--- src/rtl/risc_pkg.sv ---
// Shared definitions for the multicycle RISC core: default widths and the
// LM/SM sequencer state encoding.
package risc_pkg;

  localparam int ADDR_W_DEF = 16;
  localparam int DATA_W_DEF = 16;
  localparam int NREG_DEF   = 8;
  localparam int REG_IDX_W  = $clog2(NREG_DEF);

  typedef enum logic [1:0] {
    IDLE  = 2'd0,
    ISSUE = 2'd1,
    WB    = 2'd2,
    DONE  = 2'd3
  } lmsm_state_t;

endpackage

--- src/rtl/lsb_prio_enc.sv ---
// Lowest-set-bit finder: idx is the position of the least significant 1 in
// vec, any flags that at least one bit is set (idx reads 0 when none is).
module lsb_prio_enc #(
  parameter int NREG  = 8,
  parameter int IDX_W = $clog2(NREG)
) (
  input  logic [NREG-1:0]  vec,
  output logic [IDX_W-1:0] idx,
  output logic             any
);

  // Scan from the top down so the lowest set bit is the last one to win.
  always_comb begin
    idx = '0;
    for (int i = NREG - 1; i >= 0; i--) begin
      idx = vec[i] ? IDX_W'(i) : idx;
    end
    any = |vec;
  end

endmodule

--- src/rtl/lmsm_sequencer.sv ---
// Load-Multiple / Store-Multiple sequencer. Walks the set bits of a latched
// register list in ascending order, one memory transfer per register, and
// writes loaded data back to the register file in a separate WB cycle.
module lmsm_sequencer
  import risc_pkg::*;
#(
  parameter int ADDR_W = ADDR_W_DEF,
  parameter int DATA_W = DATA_W_DEF,
  parameter int NREG   = NREG_DEF
) (
  input  logic                    clk,
  input  logic                    rst_n,
  input  logic                    start,
  input  logic                    is_store,
  input  logic [ADDR_W-1:0]       base_addr,
  input  logic [NREG-1:0]         reg_list,
  output logic                    busy,
  output logic                    done,
  output logic                    mem_req,
  output logic                    mem_we,
  output logic [ADDR_W-1:0]       mem_addr,
  output logic [DATA_W-1:0]       mem_wdata,
  input  logic                    mem_ack,
  input  logic [DATA_W-1:0]       mem_rdata,
  output logic [$clog2(NREG)-1:0] rf_raddr,
  input  logic [DATA_W-1:0]       rf_rdata,
  output logic                    rf_we,
  output logic [$clog2(NREG)-1:0] rf_waddr,
  output logic [DATA_W-1:0]       rf_wdata
);

  localparam int IDX_W = $clog2(NREG);

  lmsm_state_t       state_r, state_next_s;
  logic [NREG-1:0]   mask_r, mask_next_s, mask_clr_s;
  logic [ADDR_W-1:0] addr_r, addr_next_s;
  logic              is_store_r, is_store_next_s;
  logic              left_s;
  logic [IDX_W-1:0]  idx_s;
  logic              any_s;

  logic              busy_r, done_r, mem_req_r, mem_we_r, rf_we_r;
  logic [ADDR_W-1:0] mem_addr_r;
  logic [IDX_W-1:0]  rf_raddr_r, rf_waddr_r;
  logic [DATA_W-1:0] rf_wdata_r, mem_wdata_s;
  logic              rf_we_next_s;
  logic [IDX_W-1:0]  rf_waddr_next_s;
  logic [DATA_W-1:0] rf_wdata_next_s;

  // rf_raddr_r always holds the register being transferred while in ISSUE.
  assign mask_clr_s = mask_r & ~(NREG'(1) << rf_raddr_r);
  assign left_s     = |mask_clr_s;

  // Next register is picked from the mask the sequencer is about to hold.
  lsb_prio_enc #(
    .NREG  (NREG),
    .IDX_W (IDX_W)
  ) u_prio_enc (
    .vec (mask_next_s),
    .idx (idx_s),
    .any (any_s)
  );

  // Next-state and next-output decode for the transfer loop.
  always_comb begin
    state_next_s    = state_r;
    mask_next_s     = mask_r;
    addr_next_s     = addr_r;
    is_store_next_s = is_store_r;
    rf_we_next_s    = 1'b0;
    rf_waddr_next_s = '0;
    rf_wdata_next_s = '0;
    case (state_r)
      IDLE: begin
        if (start) begin
          is_store_next_s = is_store;
          addr_next_s     = base_addr;
          mask_next_s     = reg_list;
          state_next_s    = (|reg_list) ? ISSUE : DONE;
        end else begin
          state_next_s = IDLE;
        end
      end
      ISSUE: begin
        if (mem_ack) begin
          mask_next_s = mask_clr_s;
          addr_next_s = addr_r + ADDR_W'(1);
          if (is_store_r) begin
            state_next_s = left_s ? ISSUE : DONE;
          end else begin
            state_next_s    = WB;
            rf_we_next_s    = 1'b1;
            rf_waddr_next_s = rf_raddr_r;
            rf_wdata_next_s = mem_rdata;
          end
        end else begin
          state_next_s = ISSUE;
        end
      end
      WB:      state_next_s = (|mask_r) ? ISSUE : DONE;
      DONE:    state_next_s = IDLE;
      default: state_next_s = IDLE;
    endcase
  end

  // State, working registers and registered outputs; reset aborts everything.
  always_ff @(posedge clk) begin
    if (!rst_n) begin
      state_r    <= IDLE;
      mask_r     <= '0;
      addr_r     <= '0;
      is_store_r <= 1'b0;
      busy_r     <= 1'b0;
      done_r     <= 1'b0;
      mem_req_r  <= 1'b0;
      mem_we_r   <= 1'b0;
      mem_addr_r <= '0;
      rf_raddr_r <= '0;
      rf_we_r    <= 1'b0;
      rf_waddr_r <= '0;
      rf_wdata_r <= '0;
    end else begin
      state_r    <= state_next_s;
      mask_r     <= mask_next_s;
      addr_r     <= addr_next_s;
      is_store_r <= is_store_next_s;
      busy_r     <= (state_next_s != IDLE);
      done_r     <= (state_next_s == DONE);
      mem_req_r  <= (state_next_s == ISSUE);
      mem_we_r   <= (state_next_s == ISSUE) && is_store_next_s;
      mem_addr_r <= (state_next_s == ISSUE) ? addr_next_s : '0;
      rf_raddr_r <= ((state_next_s == ISSUE) && any_s) ? idx_s : '0;
      rf_we_r    <= rf_we_next_s;
      rf_waddr_r <= rf_waddr_next_s;
      rf_wdata_r <= rf_wdata_next_s;
    end
  end

  // Store data comes straight from the combinational-read register file.
  always_comb begin
    if ((state_r == ISSUE) && is_store_r) begin
      mem_wdata_s = rf_rdata;
    end else begin
      mem_wdata_s = '0;
    end
  end

  assign busy      = busy_r;
  assign done      = done_r;
  assign mem_req   = mem_req_r;
  assign mem_we    = mem_we_r;
  assign mem_addr  = mem_addr_r;
  assign mem_wdata = mem_wdata_s;
  assign rf_raddr  = rf_raddr_r;
  assign rf_we     = rf_we_r;
  assign rf_waddr  = rf_waddr_r;
  assign rf_wdata  = rf_wdata_r;

endmodule

--- config.mk ---
export PLATFORM = ihp-sg13g2
export DESIGN_NAME = lmsm_sequencer
export DESIGN_NICKNAME = d
export VERILOG_FILES = /design/src/rtl/risc_pkg.sv /design/src/rtl/lsb_prio_enc.sv /design/src/rtl/lmsm_sequencer.sv
export SDC_FILE = /design/constraint.sdc
export NUM_CORES = 1
export LEC_CHECK = 0
export BUFFER_PORTS_ARGS = -buffer_cell sg13g2_buf_2
export CAP_MARGIN = 20
export CORE_ASPECT_RATIO = 1.4
export CORE_MARGIN = 20
export CORE_UTILIZATION = 50
export DETAILED_ROUTE_END_ITERATION = 7
export PLACE_DENSITY = 0.78
export SLEW_MARGIN = 20
export SYNTH_ARGS = -nofsm -noshare
export SYNTH_HDL_FRONTEND = slang
export SYNTH_HIERARCHICAL = 1
export SYNTH_SLANG_ARGS = --single-unit
--- constraint.sdc ---
create_clock -name clk -period 1.45 [get_ports clk]
set_input_delay 0.0725 -clock clk [delete_from_list [all_inputs] [get_ports clk]]
set_output_delay 0.0725 -clock clk [all_outputs]
set_load 0.05 [all_outputs]
# After elaboration in Yosys (flattened, before gate mapping)
# Cells that the tools add are included.
[totals] elab_cells=67 input_bits=61 ff_bits=70
[classes] n_eq_ne=5 reduce_logical=15 n_mux=24 n_bitwise=6 n_shift=1 addsub=1
[op_table] op="$mux W16" n=3
[op_table] op="$pmux W16 S2" n=1
[op_table] op="$reduce_or A8 Y1" n=4
[op_table] op="$add A16 B1 Y16 const B" n=1
[op_table] op="$mux W2" n=8
[op_table] op="$mux W8" n=2
[op_table] op="$pmux W8 S2" n=1
[op_table] op="$mux W3" n=4
[op_table] op="$and A8 B8 Y8" n=1
[op_table] op="$not A8 Y8" n=1
[op_table] op="$pmux W2 S4" n=1
[op_table] op="$reduce_or A4 Y1" n=2
[op_table] op="$shl A1 B3 Y8 const A" n=1
[op_table] op="$eq A2 B2 Y1 const B" n=3
[op_table] op="$reduce_or A6 Y1" n=1
[op_table] op="$eq A2 B1 Y1 const B" n=2
[op_table] op="$mux W1" n=4
[op_table] op="$not A1 Y1" n=4
[op_table] op="$logic_and A1 B1 Y1" n=3
[op_table] op="$reduce_and A3 Y1" n=1
[op_table] op="$reduce_or A3 Y1" n=1
[op_table] op="$logic_not A2 Y1" n=1
[op_table] op="$reduce_and A2 Y1" n=1
[op_table] op="$reduce_bool A2 Y1" n=1

# Longest topological paths before layout
# Gate-level depths: netlist of run 1.
[depth] ltp_word=12 depth_mapped=10

# By module
# The synthesis of run 1 kept the hierarchy.
[modules_own_cells] module="lmsm_sequencer" n_inst=1 cells_each=398 area_each_um2=6607.2
[modules_own_cells] module="lsb_prio_enc" n_inst=1 cells_each=16 area_each_um2=154.2

# Least setup slack after synthesis of run 1
# OpenSTA, ideal clock, no wires.
[synth_path] kind="reg-to-reg" startpoint="reg rf_raddr_r[0] (netlist: rf_raddr[0])" endpoint="reg mem_addr_r[11] (netlist: mem_addr[11])" stages_incl_launch_ff=8 t_arrival_ps=1221 path_buffers=2 setup_time_ps=127 period_less_slack_ps=1348 setup_slack_ps=102 cell_sequence="dfrbpq_1 mux2_1 or3_1 a221oi_1 a21o_1 buf_8 buf_8 a21oi_1"
[synth_via] elab_chain_cells=10
[synth_rtl] item="start: declaration" line_no="lmsm_sequencer.sv:44" text="logic [IDX_W-1:0] rf_raddr_r, rf_waddr_r;"
[synth_rtl] item="start signal: assignment" line_no="lmsm_sequencer.sv:132" text="rf_raddr_r <= ((state_next_s == ISSUE) && any_s) ? idx_s : '0;"
[synth_rtl] item="$shl A1 B3 Y8" line_no="lmsm_sequencer.sv:51" text="assign mask_clr_s = mask_r & ~(NREG'(1) << rf_raddr_r);"
[synth_rtl] item="$not A8 Y8" line_no="lmsm_sequencer.sv:51"
[synth_rtl] item="$and A8 B8 Y8" line_no="lmsm_sequencer.sv:51"
[synth_rtl] item="$reduce_or A8 Y1" line_no="lmsm_sequencer.sv:52" text="assign left_s = |mask_clr_s;"
[synth_rtl] item="$mux W2" line_no="lmsm_sequencer.sv:89" text="state_next_s = left_s ? ISSUE : DONE;"
[synth_rtl] item="$mux W2" line_no="lmsm_sequencer.sv:88" text="if (is_store_r) begin"
[synth_rtl] item="$mux W2" line_no="lmsm_sequencer.sv:85" text="if (mem_ack) begin"
[synth_rtl] item="$pmux W2 S4" line_no="lmsm_sequencer.sv:73" text="case (state_r)"
[synth_rtl] item="$eq A2 B1 Y1" line_no="lmsm_sequencer.sv:131" text="mem_addr_r <= (state_next_s == ISSUE) ? addr_next_s : '0;"
[synth_rtl] item="$reduce_and A2 Y1 (no line)"
[synth_rtl] item="end signal: assignment" line_no="lmsm_sequencer.sv:131"
[synth_rtl] item="end: declaration" line_no="lmsm_sequencer.sv:43" text="logic [ADDR_W-1:0] mem_addr_r;"
# Every way passes these cells.
# A chain may end at the register's enable or synchronous reset.

# Final worst setup path of run 1
[layout_path] startpoint="reg state_r[1]" endpoint="reg rf_raddr_r[0] (netlist: rf_raddr[0])"
[layout_via] word_cells_on_any_way=18 cone_classes="eq/ne: 4; mux: 9; bitwise: 1; reduce/logical: 4"
[layout_rtl] item="start: declaration" line_no="lmsm_sequencer.sv:34" text="lmsm_state_t state_r, state_next_s;"
[layout_rtl] item="start signal: assignment" line_no="lmsm_sequencer.sv:123" text="state_r <= state_next_s;"
[layout_rtl] item="$eq A2 B1 Y1 / $logic_not A2 Y1 (equally long branches)" line_no="lmsm_sequencer.sv:73"
[layout_rtl] item="$pmux W8 S2 *" line_no="lmsm_sequencer.sv:73"
[layout_rtl] item="net mask_next_s[2]" line_no="lmsm_sequencer.sv:35" text="logic [NREG-1:0] mask_r, mask_next_s, mask_clr_s;"
[layout_rtl] item="$reduce_or A8 Y1 *" line_no="lsb_prio_enc.sv:18" text="any = |vec;"
[layout_rtl] item="net any_s" line_no="lmsm_sequencer.sv:40" text="logic any_s;"
[layout_rtl] item="$logic_and A1 B1 Y1 *" line_no="lmsm_sequencer.sv:132"
[layout_rtl] item="$not A1 Y1 (no line) *"
[layout_rtl] item="$reduce_or A3 Y1 (no line) *"
# Mark *: on every way through the listed nets, which the timed path passes. The rest lies on a longest branch.

==> results of run 1 <==
-- state kept, by name (all words and copies together), names as in the netlist --
signal and flops:
rf_we 1, mask_r 8, mem_req 1, rf_wdata 16
addr_r 16, is_store_r 1, mem_addr 16, busy 1
rf_waddr 3, mem_we 1, done 1, state_r 2
rf_raddr 3
-- worst min-delay path by stage --
stage | startpoint | to | slack [ps] | cells past startpoint
finish | base_addr[7] | addr_r[7] | 40 | 5
global route | base_addr[7] | mem_addr[7] | 50 | 5
CTS | is_store | is_store_r | 5 | 4
detailed placement | mem_rdata[14] | rf_wdata[14] | 220 | 2
global placement | mem_rdata[13] | rf_wdata[13] | 220 | 2
floorplan | mem_rdata[0] | rf_wdata[0] | 160 | 1
-- cell usage after synthesis, types with 6 or more instances --
cell type  number
a21o_1          6
a21oi_1        27
a22oi_1        22
and2_1         48
buf_1          10
dfrbpq_1       70
inv_1          23
mux2_1          6
nand2_1        44
nand2b_1       11
nand3_1        12
nand4_1         6
nor2_1         22
nor2b_1        12
o21ai_1        34
or2_1           9
-- routing by layer --
metal / global-route usage / routed length [um] / part of all wire
Metal3: 0.121 / 6190 / 0.39
Metal4: 0.000578 / 756 / 0.048
Metal5: 0 / 0 / 0
Metal2: 0.258 / 8940 / 0.56
-- placed cells by master, fill, tap and decap left out, types with 8 or more instances in the layout --
master / Yosys / final
dfrbpq_1: 70 / 69
buf_1: 10 / 47
or2_1: 9 / 9
dlygate4sd3_1: 0 / 17
nor2_1: 22 / 19
buf_4: 2 / 8
nor2b_1: 12 / 12
tiehi: 1 / 70
and2_1: 48 / 48
nand2b_1: 11 / 10
inv_1: 23 / 33
a21oi_1: 27 / 27
buf_2: 1 / 118
nand2_1: 44 / 41
nand3_1: 12 / 12
buf_8: 5 / 17
o21ai_1: 34 / 34
a22oi_1: 22 / 22
-- cells by family (layout without fill, tap and decap cells) --
group	Yosys count	after routing	synth area share
AOI/OAI and AO/OA	96	96	0.143
xor gates and xnor gates	2	2	0.00429
buffers and inverters	42	240	0.0590
DFF	70	70	0.507
muxes	6	6	0.0161
other	1	70	0.00107
and+or+nand+nor	197	197	0.269
-- worst max-delay path, stage by stage (launching register included) --
cell and delay, ps:
dfrbpq_2 210, nand2b_2 130, nor2_2 110, buf_1 110
nand2_1 70, a22oi_1 140, buf_1 110, nor2_2 40
nor2b_2 80, nand2_1 60, nand3_1 100, a21oi_1 100
-- layout make-up --
cell class	instances	area, um2
fillers	659	3680
multi-input cells	301	2950
inverters	23	125
clock inverters	10	54.4
tie cells	70	508
flip-flops and latches	70	3430
repair buffers	190	1810
clock buffers	17	392
-- power by group --
group | total [W] | internal (W) | switching (W)
logic | 0.000673 | 0.000273 | 0.000400
registers | 0.00282 | 0.00276 | 0.0000605
clock network | 0.00139 | 0.000851 | 0.000542
total | 0.00489 | 0.00389 | 0.00100
-- per-stage QoR --
stage / setup TNS [ps] / util / area [um2]
detailed placement: 0 / 0.647 / 8380
finish: 0 / 0.716 / 9280
floorplan: 0 / - / 7260
global placement: 0 / 0.647 / 8380
global route: -26.7 / 0.716 / 9280
CTS: 0 / 0.704 / 9120
-- what timing repair did --
item / in CTS / in global routing
setup buffers: 2 / 11
hold buffers: 16 / 1
setup endpoints to repair: 17 / 26
resized for setup: 4 / 15
endpoints found under the hold margin: 16 / 1
pin swaps: 2 / 8
==> impl_metrics.yaml, run 1 <==
status:
  status: "finished, violations left"
  violations: "fanout limit"
synth:
  ys_types: 37
  synth_area_um2: 6760
  ys.flop_type: "dfrbpq_1"
  yosys_register_bits: 70
  syn_area_per_cell_um2: 16.3
  yosys_warnings: 4
  synth_largest_area_cell: "dfrbpq_1"
  synthCells: 414
  seq_area_frac_synth: 0.507
  synth_top_area_frac: 0.507
  yosys-top-cells-area: "dfrbpq_1, and2_1, nand2_1"
floorplan:
  taps: 0
  dieArea_um2: 24600
  core_um2: 13000
  row_count: 35
  ios: 120
  dieWidth_um: 138
  die_h_um: 178
  start_util: 0.522
sta:
  fanout_violations: 1
  whs_ps: 42.4
  slew_violations: 0
  worstMarginPinSlew_ps: 258
  fin_crit_sh: 0.955
  hold_viol: 0
  fin_worst_skew_ps: 5.68
  setup_viol: 0
  fmax_mhz: 722
  timing.slew.headroom: 0.897
  period_needed_ps: 1380
  fin_ws_ps: 65.3
global_routing:
  grt_max_degree: 17
  grt_usage: 0.0899
  grt_pass1_vias: 3519
  grt_pass1_wl_um: 24200
  antenna_found_initial: 0
  gr-total-overflow: 0
job:
  drv_cap: 0
final_layout:
  antenna_cells: 0
  instances_no_fill: 681
  finalNetCount: 734
  drive_gt1_frac: 0.238
  syn2layout_area_growth_pct: 37.2
clock_network:
  cts_tree: "built"
  clk_latency_ps: 330
  cts_made_buffers: 17
  clk_path_buf_depth: 2
  cts-root-buf: "buf_4"
  path_clk_slew_ps: 30
  h-tree-depth: 4
  cts_sinks: 70
worst_setup_path:
  required_ps: 1650
  r2r_setup_slack_ps: 70
  crit_type: "reg2reg"
  cp-startpoint: "state_r[1]"
  cp-start-kind: "flop"
  arrival_ps: 1590
  ff2ff_path_depth: 11
  r2r_end: "rf_raddr[0]"
  r2r-start: "state_r[1]"
  end_kind: "flop"
  path_max_fanout: 7
  cp-endpoint: "rf_raddr[0]"
pwr:
  power.density_nw_per_um2: 527
  finalPower_w: 0.00489
  ir_worst_vdd_uv: 7640
  leakage_nw: 282
drt:
  viasPerCell: 5.41
  drt-total-wl_um: 15900
  drc: 0
  routedWlPerCell_um: 23.3
  vias: 3684
  first_pass_iters: 4
  drt_iter0_markers: 224
  detail-route-antenna-nets: 0
placed_design:
  gp_congestion: 0.587
  dp_hpwl_um: 12300
  dp_cells: 624
  portBuffers: 119
  dp_slack_ps: 5.04
worst_hold_path:
  hp-class: "in2reg"
Power figures use the tool's default switching activity.
==> run 2: changes to the inputs <==
--- a/config.mk
+++ b/config.mk
@@ -12,6 +12,7 @@
 export CORE_UTILIZATION = 50
 export DETAILED_ROUTE_END_ITERATION = 7
 export PLACE_DENSITY = 0.78
+export REMOVE_ABC_BUFFERS = 1
 export SLEW_MARGIN = 20
 export SYNTH_ARGS = -nofsm -noshare
 export SYNTH_HDL_FRONTEND = slang
==> constraint.sdc (replaced) <==
create_clock -name clk -period 1.6 [get_ports clk]
set_input_delay 0.08 -clock clk [delete_from_list [all_inputs] [get_ports clk]]
set_output_delay 0.08 -clock clk [all_outputs]
set_load 0.05 [all_outputs]
==> impl_metrics.yaml, run 2 (synthesis gave the netlist of run 1 again) <==
status:
  status: "finished, violations left"
  violations: "fanout limit"
worst_hold_path:
  hp-class: "in2reg"
global_routing:
  grt_max_degree: 17
  antenna_found_initial: 0
  grt_pass1_vias: 3533
  grt_usage: 0.0889
  gr-total-overflow: 0
  grt_pass1_wl_um: 24200
sta:
  fin_crit_sh: 0.906
  period_needed_ps: 1450
  fanout_violations: 1
  hold_viol: 0
  fin_worst_skew_ps: 5.94
  fin_ws_ps: 150
  fmax_mhz: 690
  setup_viol: 0
  rsz0062_at_grt: "false"
  slew_violations: 0
  timing.slew.headroom: 0.847
  worstMarginPinSlew_ps: 382
pwr:
  ir_worst_vdd_uv: 5260
  leakage_nw: 299
  finalPower_w: 0.00441
  power.density_nw_per_um2: 485
worst_setup_path:
  crit_top_cell: "buf_1"
  end_kind: "flop"
  critPathTopFamily: "compound AO/OA/AOI/OAI gates"
  crit_slowest_cell: "a21o_1"
  critPathBufInv: 2
  cp_cell_sequence: "buf_1, nand2b_1, nand4_1, a221oi_1, a21o_1, buf_1, a21oi_1"
  required_ps: 1800
  crit_type: "reg2reg"
  cpPeakStageDelay_ps: 250
  path_max_fanout: 8
  arrival_ps: 1650
  cp-start-kind: "flop"
placed_design:
  dp_hpwl_um: 12300
  dp_slack_ps: 86.2
  gp_congestion: 0.626
  portBuffers: 119
drt:
  viasPerCell: 5.47
  drc: 0
  first_pass_iters: 5
  drt_iter0_markers: 213
  detail-route-antenna-nets: 0
  routedWlPerCell_um: 24.0
  vias: 3613
  drt-total-wl_um: 15900
floorplan:
  taps: 0
  row_count: 35
  dieWidth_um: 138
  die_h_um: 178
  core_um2: 13000
  dieArea_um2: 24600
  ios: 120
  start_util: 0.522
job:
  drv_cap: 0
final_layout:
  final_cell_mix: "buf_2, dfrbpq_1, tiehi, and2_1, nand2_1"
  final_common_cell: "buf_2"
  fillers: 623
  syn2layout_area_growth_pct: 34.3
  antenna_cells: 0
  finalNetCount: 714
  drive_gt1_frac: 0.234
clock_network:
  cts_sinks: 70
  cts_tree: "built"
  path_clk_slew_ps: 30
  h-tree-depth: 4
  clk_path_buf_depth: 2
  cts_made_buffers: 17
  cts-root-buf: "buf_4"
  clk_latency_ps: 330
-- run 2: timing repair --
item,CTS,global route
setup buffers,1,2
hold buffers,16,0
setup endpoints to repair,16,19
pin swaps,0,2
endpoints found under the hold margin,16,0
gates resized for setup,0,6
-- run 2: report_power, final --
part | internal, W | switching (W) | total, W
Sequential | 0.00250 | 0.0000601 | 0.00256
Combinational | 0.000231 | 0.000351 | 0.000582
Clock | 0.000770 | 0.000492 | 0.00126
Total | 0.00350 | 0.000904 | 0.00441
-- run 2: final cells by class --
| type | instances | area [um2] | area share |
|---|---|---|---|
| clock buffers | 17 | 392 | 0.0432 |
| clock inverters | 10 | 54.4 | 0.00600 |
| inverters | 23 | 125 | 0.0138 |
| multi-input cells | 301 | 2940 | 0.324 |
| flip-flops and latches | 70 | 3430 | 0.378 |
| tie cells | 70 | 508 | 0.0560 |
| repair buffers | 170 | 1630 | 0.180 |
-- run 2: worst register-to-register path, stage by stage (launching register included) --
cell	delay, ps
dfrbpq_1	230
buf_1	120
nand2b_1	80
nand4_1	120
a221oi_1	210
a21o_1	250
buf_1	220
a21oi_1	110
-- run 2: final timing paths --
| kind | start | end | slack [ps] | cells after the start |
|---|---|---|---|---|
| setup / recovery | rf_raddr[0] | mem_addr[0] | 150 | 7 |
| hold / removal | rst_n | addr_r[7] | 30 | 3 |
| setup reg to reg | rf_raddr[0] | mem_addr[0] | 150 | 7 |
| hold reg to reg | rf_raddr[2] | rf_waddr[2] | 360 | 1 |
-- run 2: per-layer routing --
| layer | vias up | wire [um] | global-route usage |
|---|---|---|---|
| Metal5 | - | 0 | 0 |
| Metal4 | 0 | 637 | 0.00135 |
| Metal3 | 119 | 6830 | 0.131 |
| Metal2 | 1605 | 8390 | 0.238 |
| Metal1 | 1889 | - | - |
-- run 2: stage by stage --
stage          cell area (um2)  setup TNS (ps)   util  hold WS (ps)  std cells
4_1_cts                   9050               0  0.698          15.4        659
6_report                  9080               0  0.701          25.7        661
5_1_grt                   9080               0  0.701          25.0        661
3_5_place_dp              8330               0  0.643           233        615
3_3_place_gp              8330               0  0.643           230        615
2_1_floorplan             6990            -484      -           165        464
==> run 3: changes to the inputs <==
--- a/config.mk
+++ b/config.mk
@@ -5,13 +5,14 @@
 export SDC_FILE = /design/constraint.sdc
 export NUM_CORES = 1
 export LEC_CHECK = 0
+export ABC_AREA = 1
 export BUFFER_PORTS_ARGS = -buffer_cell sg13g2_buf_2
 export CAP_MARGIN = 20
 export CORE_ASPECT_RATIO = 1.4
 export CORE_MARGIN = 20
 export CORE_UTILIZATION = 50
 export DETAILED_ROUTE_END_ITERATION = 7
-export PLACE_DENSITY = 0.78
+export PLACE_DENSITY = 0.82
 export REMOVE_ABC_BUFFERS = 1
 export SLEW_MARGIN = 20
 export SYNTH_ARGS = -nofsm -noshare
==> impl_metrics.yaml, run 3 <==
synth:
  ys_types: 28
  synth_largest_area_cell: "dfrbpq_1"
  seq_area_frac_synth: 0.545
  yosys_register_bits: 70
  synthTopCellsByCount: "dfrbpq_1, inv_1, nor2_1, nor2b_1, o21ai_1"
  synth_top_area_frac: 0.545
  yosysMostFrequentCell: "dfrbpq_1"
  yosys_warnings: 4
  syn_area_per_cell_um2: 15.1
  ys.flop_type: "dfrbpq_1"
  yosys-top-cells-area: "dfrbpq_1, nor2_1, nor2b_1"
  synth_area_um2: 6300
  synthCells: 416
worst_hold_path:
  hold_depth: 5
  hold_path_startpoint: "base_addr[5]"
  holdPathEnd: "addr_r[5]"
  hp-class: "in2reg"
global_routing:
  grt_pass1_wl_um: 21800
  grt_usage: 0.0869
  grt_pass1_vias: 3333
  gr-total-overflow: 0
  grt_max_degree: 17
  antenna_found_initial: 0
placed_design:
  portBuffers: 119
  dp_hpwl_um: 11600
  gp_congestion: 0.510
  place_area_um2: 7970
  dp_slack_ps: 78.9
sta:
  fmax_mhz: 629
  fin_ws_ps: 9.82
  rsz0062_at_grt: "true"
  slew_violations: 0
  fin_crit_sh: 0.994
  fanout_violations: 1
  timing.slew.headroom: 0.894
  fin_worst_skew_ps: 4.84
  worstMarginPinSlew_ps: 267
  hold_viol: 0
  period_needed_ps: 1590
  setup_viol: 0
worst_setup_path:
  cp-start-kind: "input pin"
  r2r_setup_slack_ps: 30
  r2r-start: "addr_r[0]"
  r2r_end: "mem_addr[15]"
  end_kind: "flop"
  crit_type: "in2reg"
  arrival_ps: 1790
  required_ps: 1800
  path_max_fanout: 5
  ff2ff_path_depth: 10
drt:
  first_pass_iters: 4
  detail-route-antenna-nets: 0
  drt_iter0_markers: 262
  vias: 3482
  drt-total-wl_um: 14800
  routedWlPerCell_um: 21.9
  viasPerCell: 5.14
  drc: 0
pwr:
  power.density_nw_per_um2: 491
  ir_worst_vdd_uv: 8830
  leakage_nw: 263
floorplan:
  taps: 0
  ios: 120
  start_util: 0.518
  row_count: 34
  dieWidth_um: 135
  dieArea_um2: 23300
  core_um2: 12200
  die_h_um: 173
final_layout:
  regArea_um2: 3430
  finalNetCount: 730
  design_area_um2: 8950
  final_cell_mix: "buf_2, tiehi, dfrbpq_1, inv_1, nor2_1"
  final_common_cell: "buf_2"
  syn2layout_area_growth_pct: 42.2
  antenna_cells: 0
  drive_gt1_frac: 0.260
  fillers: 549
  multi_input_area_um2: 2490
clock_network:
  cts_sinks: 70
  path_clk_slew_ps: 30
  h-tree-depth: 4
  clk_path_buf_depth: 2
  clk_latency_ps: 330
  cts_tree: "built"
  cts_made_buffers: 17
  cts-root-buf: "buf_4"
status:
  violations: "fanout limit"
  status: "finished, violations left"
job:
  drv_cap: 0
-- run 3: worst max-delay path, stage by stage --
cell and delay, ps:
dlygate4sd3_1 350, buf_2 100, nand2_2 80, nor2b_2 80, nand4_1 160, nor3_2 150, nand4_1 180, nor3_2 200
nand3_1 140, nand2_1 70, nand3_1 100, a21oi_1 100
-- run 3: worst max path at each step --
| stage | start | to | cells past startpoint |
|---|---|---|---|
| after floorplan | state_r[0] | rf_raddr[0] | 15 |
| after detailed placement | rf_raddr[2] | mem_addr[2] | 11 |
| after global routing | addr_r[0] | mem_addr[14] | 11 |
| final | mem_ack | mem_addr[15] | 12 |
| after global placement | addr_r[0] | mem_addr[15] | 10 |
| after CTS | addr_r[0] | mem_addr[15] | 10 |
-- run 3: area by class of cell --
type,count,area share
flip-flops and latches,70,0.383
multi-input cells,273,0.279
repair buffers,178,0.195
tie cells,70,0.0567
clock buffers,17,0.0438
inverters,59,0.0369
clock inverters,10,0.00608
-- run 3: cells by family after synthesis --
| kind of cell | after synthesis | synth area share |
|---|---|---|
| and+or+nand+nor | 199 | 0.276 |
| AOI/OAI and AO/OA | 74 | 0.111 |
| buffers and inverters | 72 | 0.0674 |
| DFF | 70 | 0.545 |
| other | 1 | 0.00115 |
-- run 3: stage by stage --
step                      setup TNS (ps)   util  power, W  cells  hold slack [ps]
after floorplan                    -1360      -   0.00291    472              170
after global placement                 0  0.656   0.00309    617              234
after detailed placement               0  0.656   0.00311    617              235
after CTS                              0  0.725   0.00440    668             43.9
after global routing                -560  0.737   0.00456    677             60.7
final                                  0  0.737   0.00440    677             78.6
-- run 3: timing repair --
| item | CTS | global route |
|---|---|---|
| gates resized for setup | 1 | 23 |
| hold endpoints to repair | 26 | 0 |
| hold buffers | 24 | 0 |
| pin swaps | 0 | 8 |
| setup buffers | 0 | 9 |
| endpoints found under the setup margin | 1 | 31 |
-- run 3: routing by layer --
layer	GRT usage	up-vias	share of wire	wire length, um
Metal1	-	1834	-	-
Metal2	0.266	1498	0.61	8990
Metal3	0.102	150	0.34	5070
Metal4	0.00165	0	0.052	776
Metal5	0	-	0	0
-- run 3: report_power, final --
part | internal (W) | total, W | switching, W
registers | 0.00249 | 0.00253 | 0.0000358
logic | 0.000246 | 0.000619 | 0.000373
clock network | 0.000771 | 0.00125 | 0.000480
total | 0.00351 | 0.00440 | 0.000889
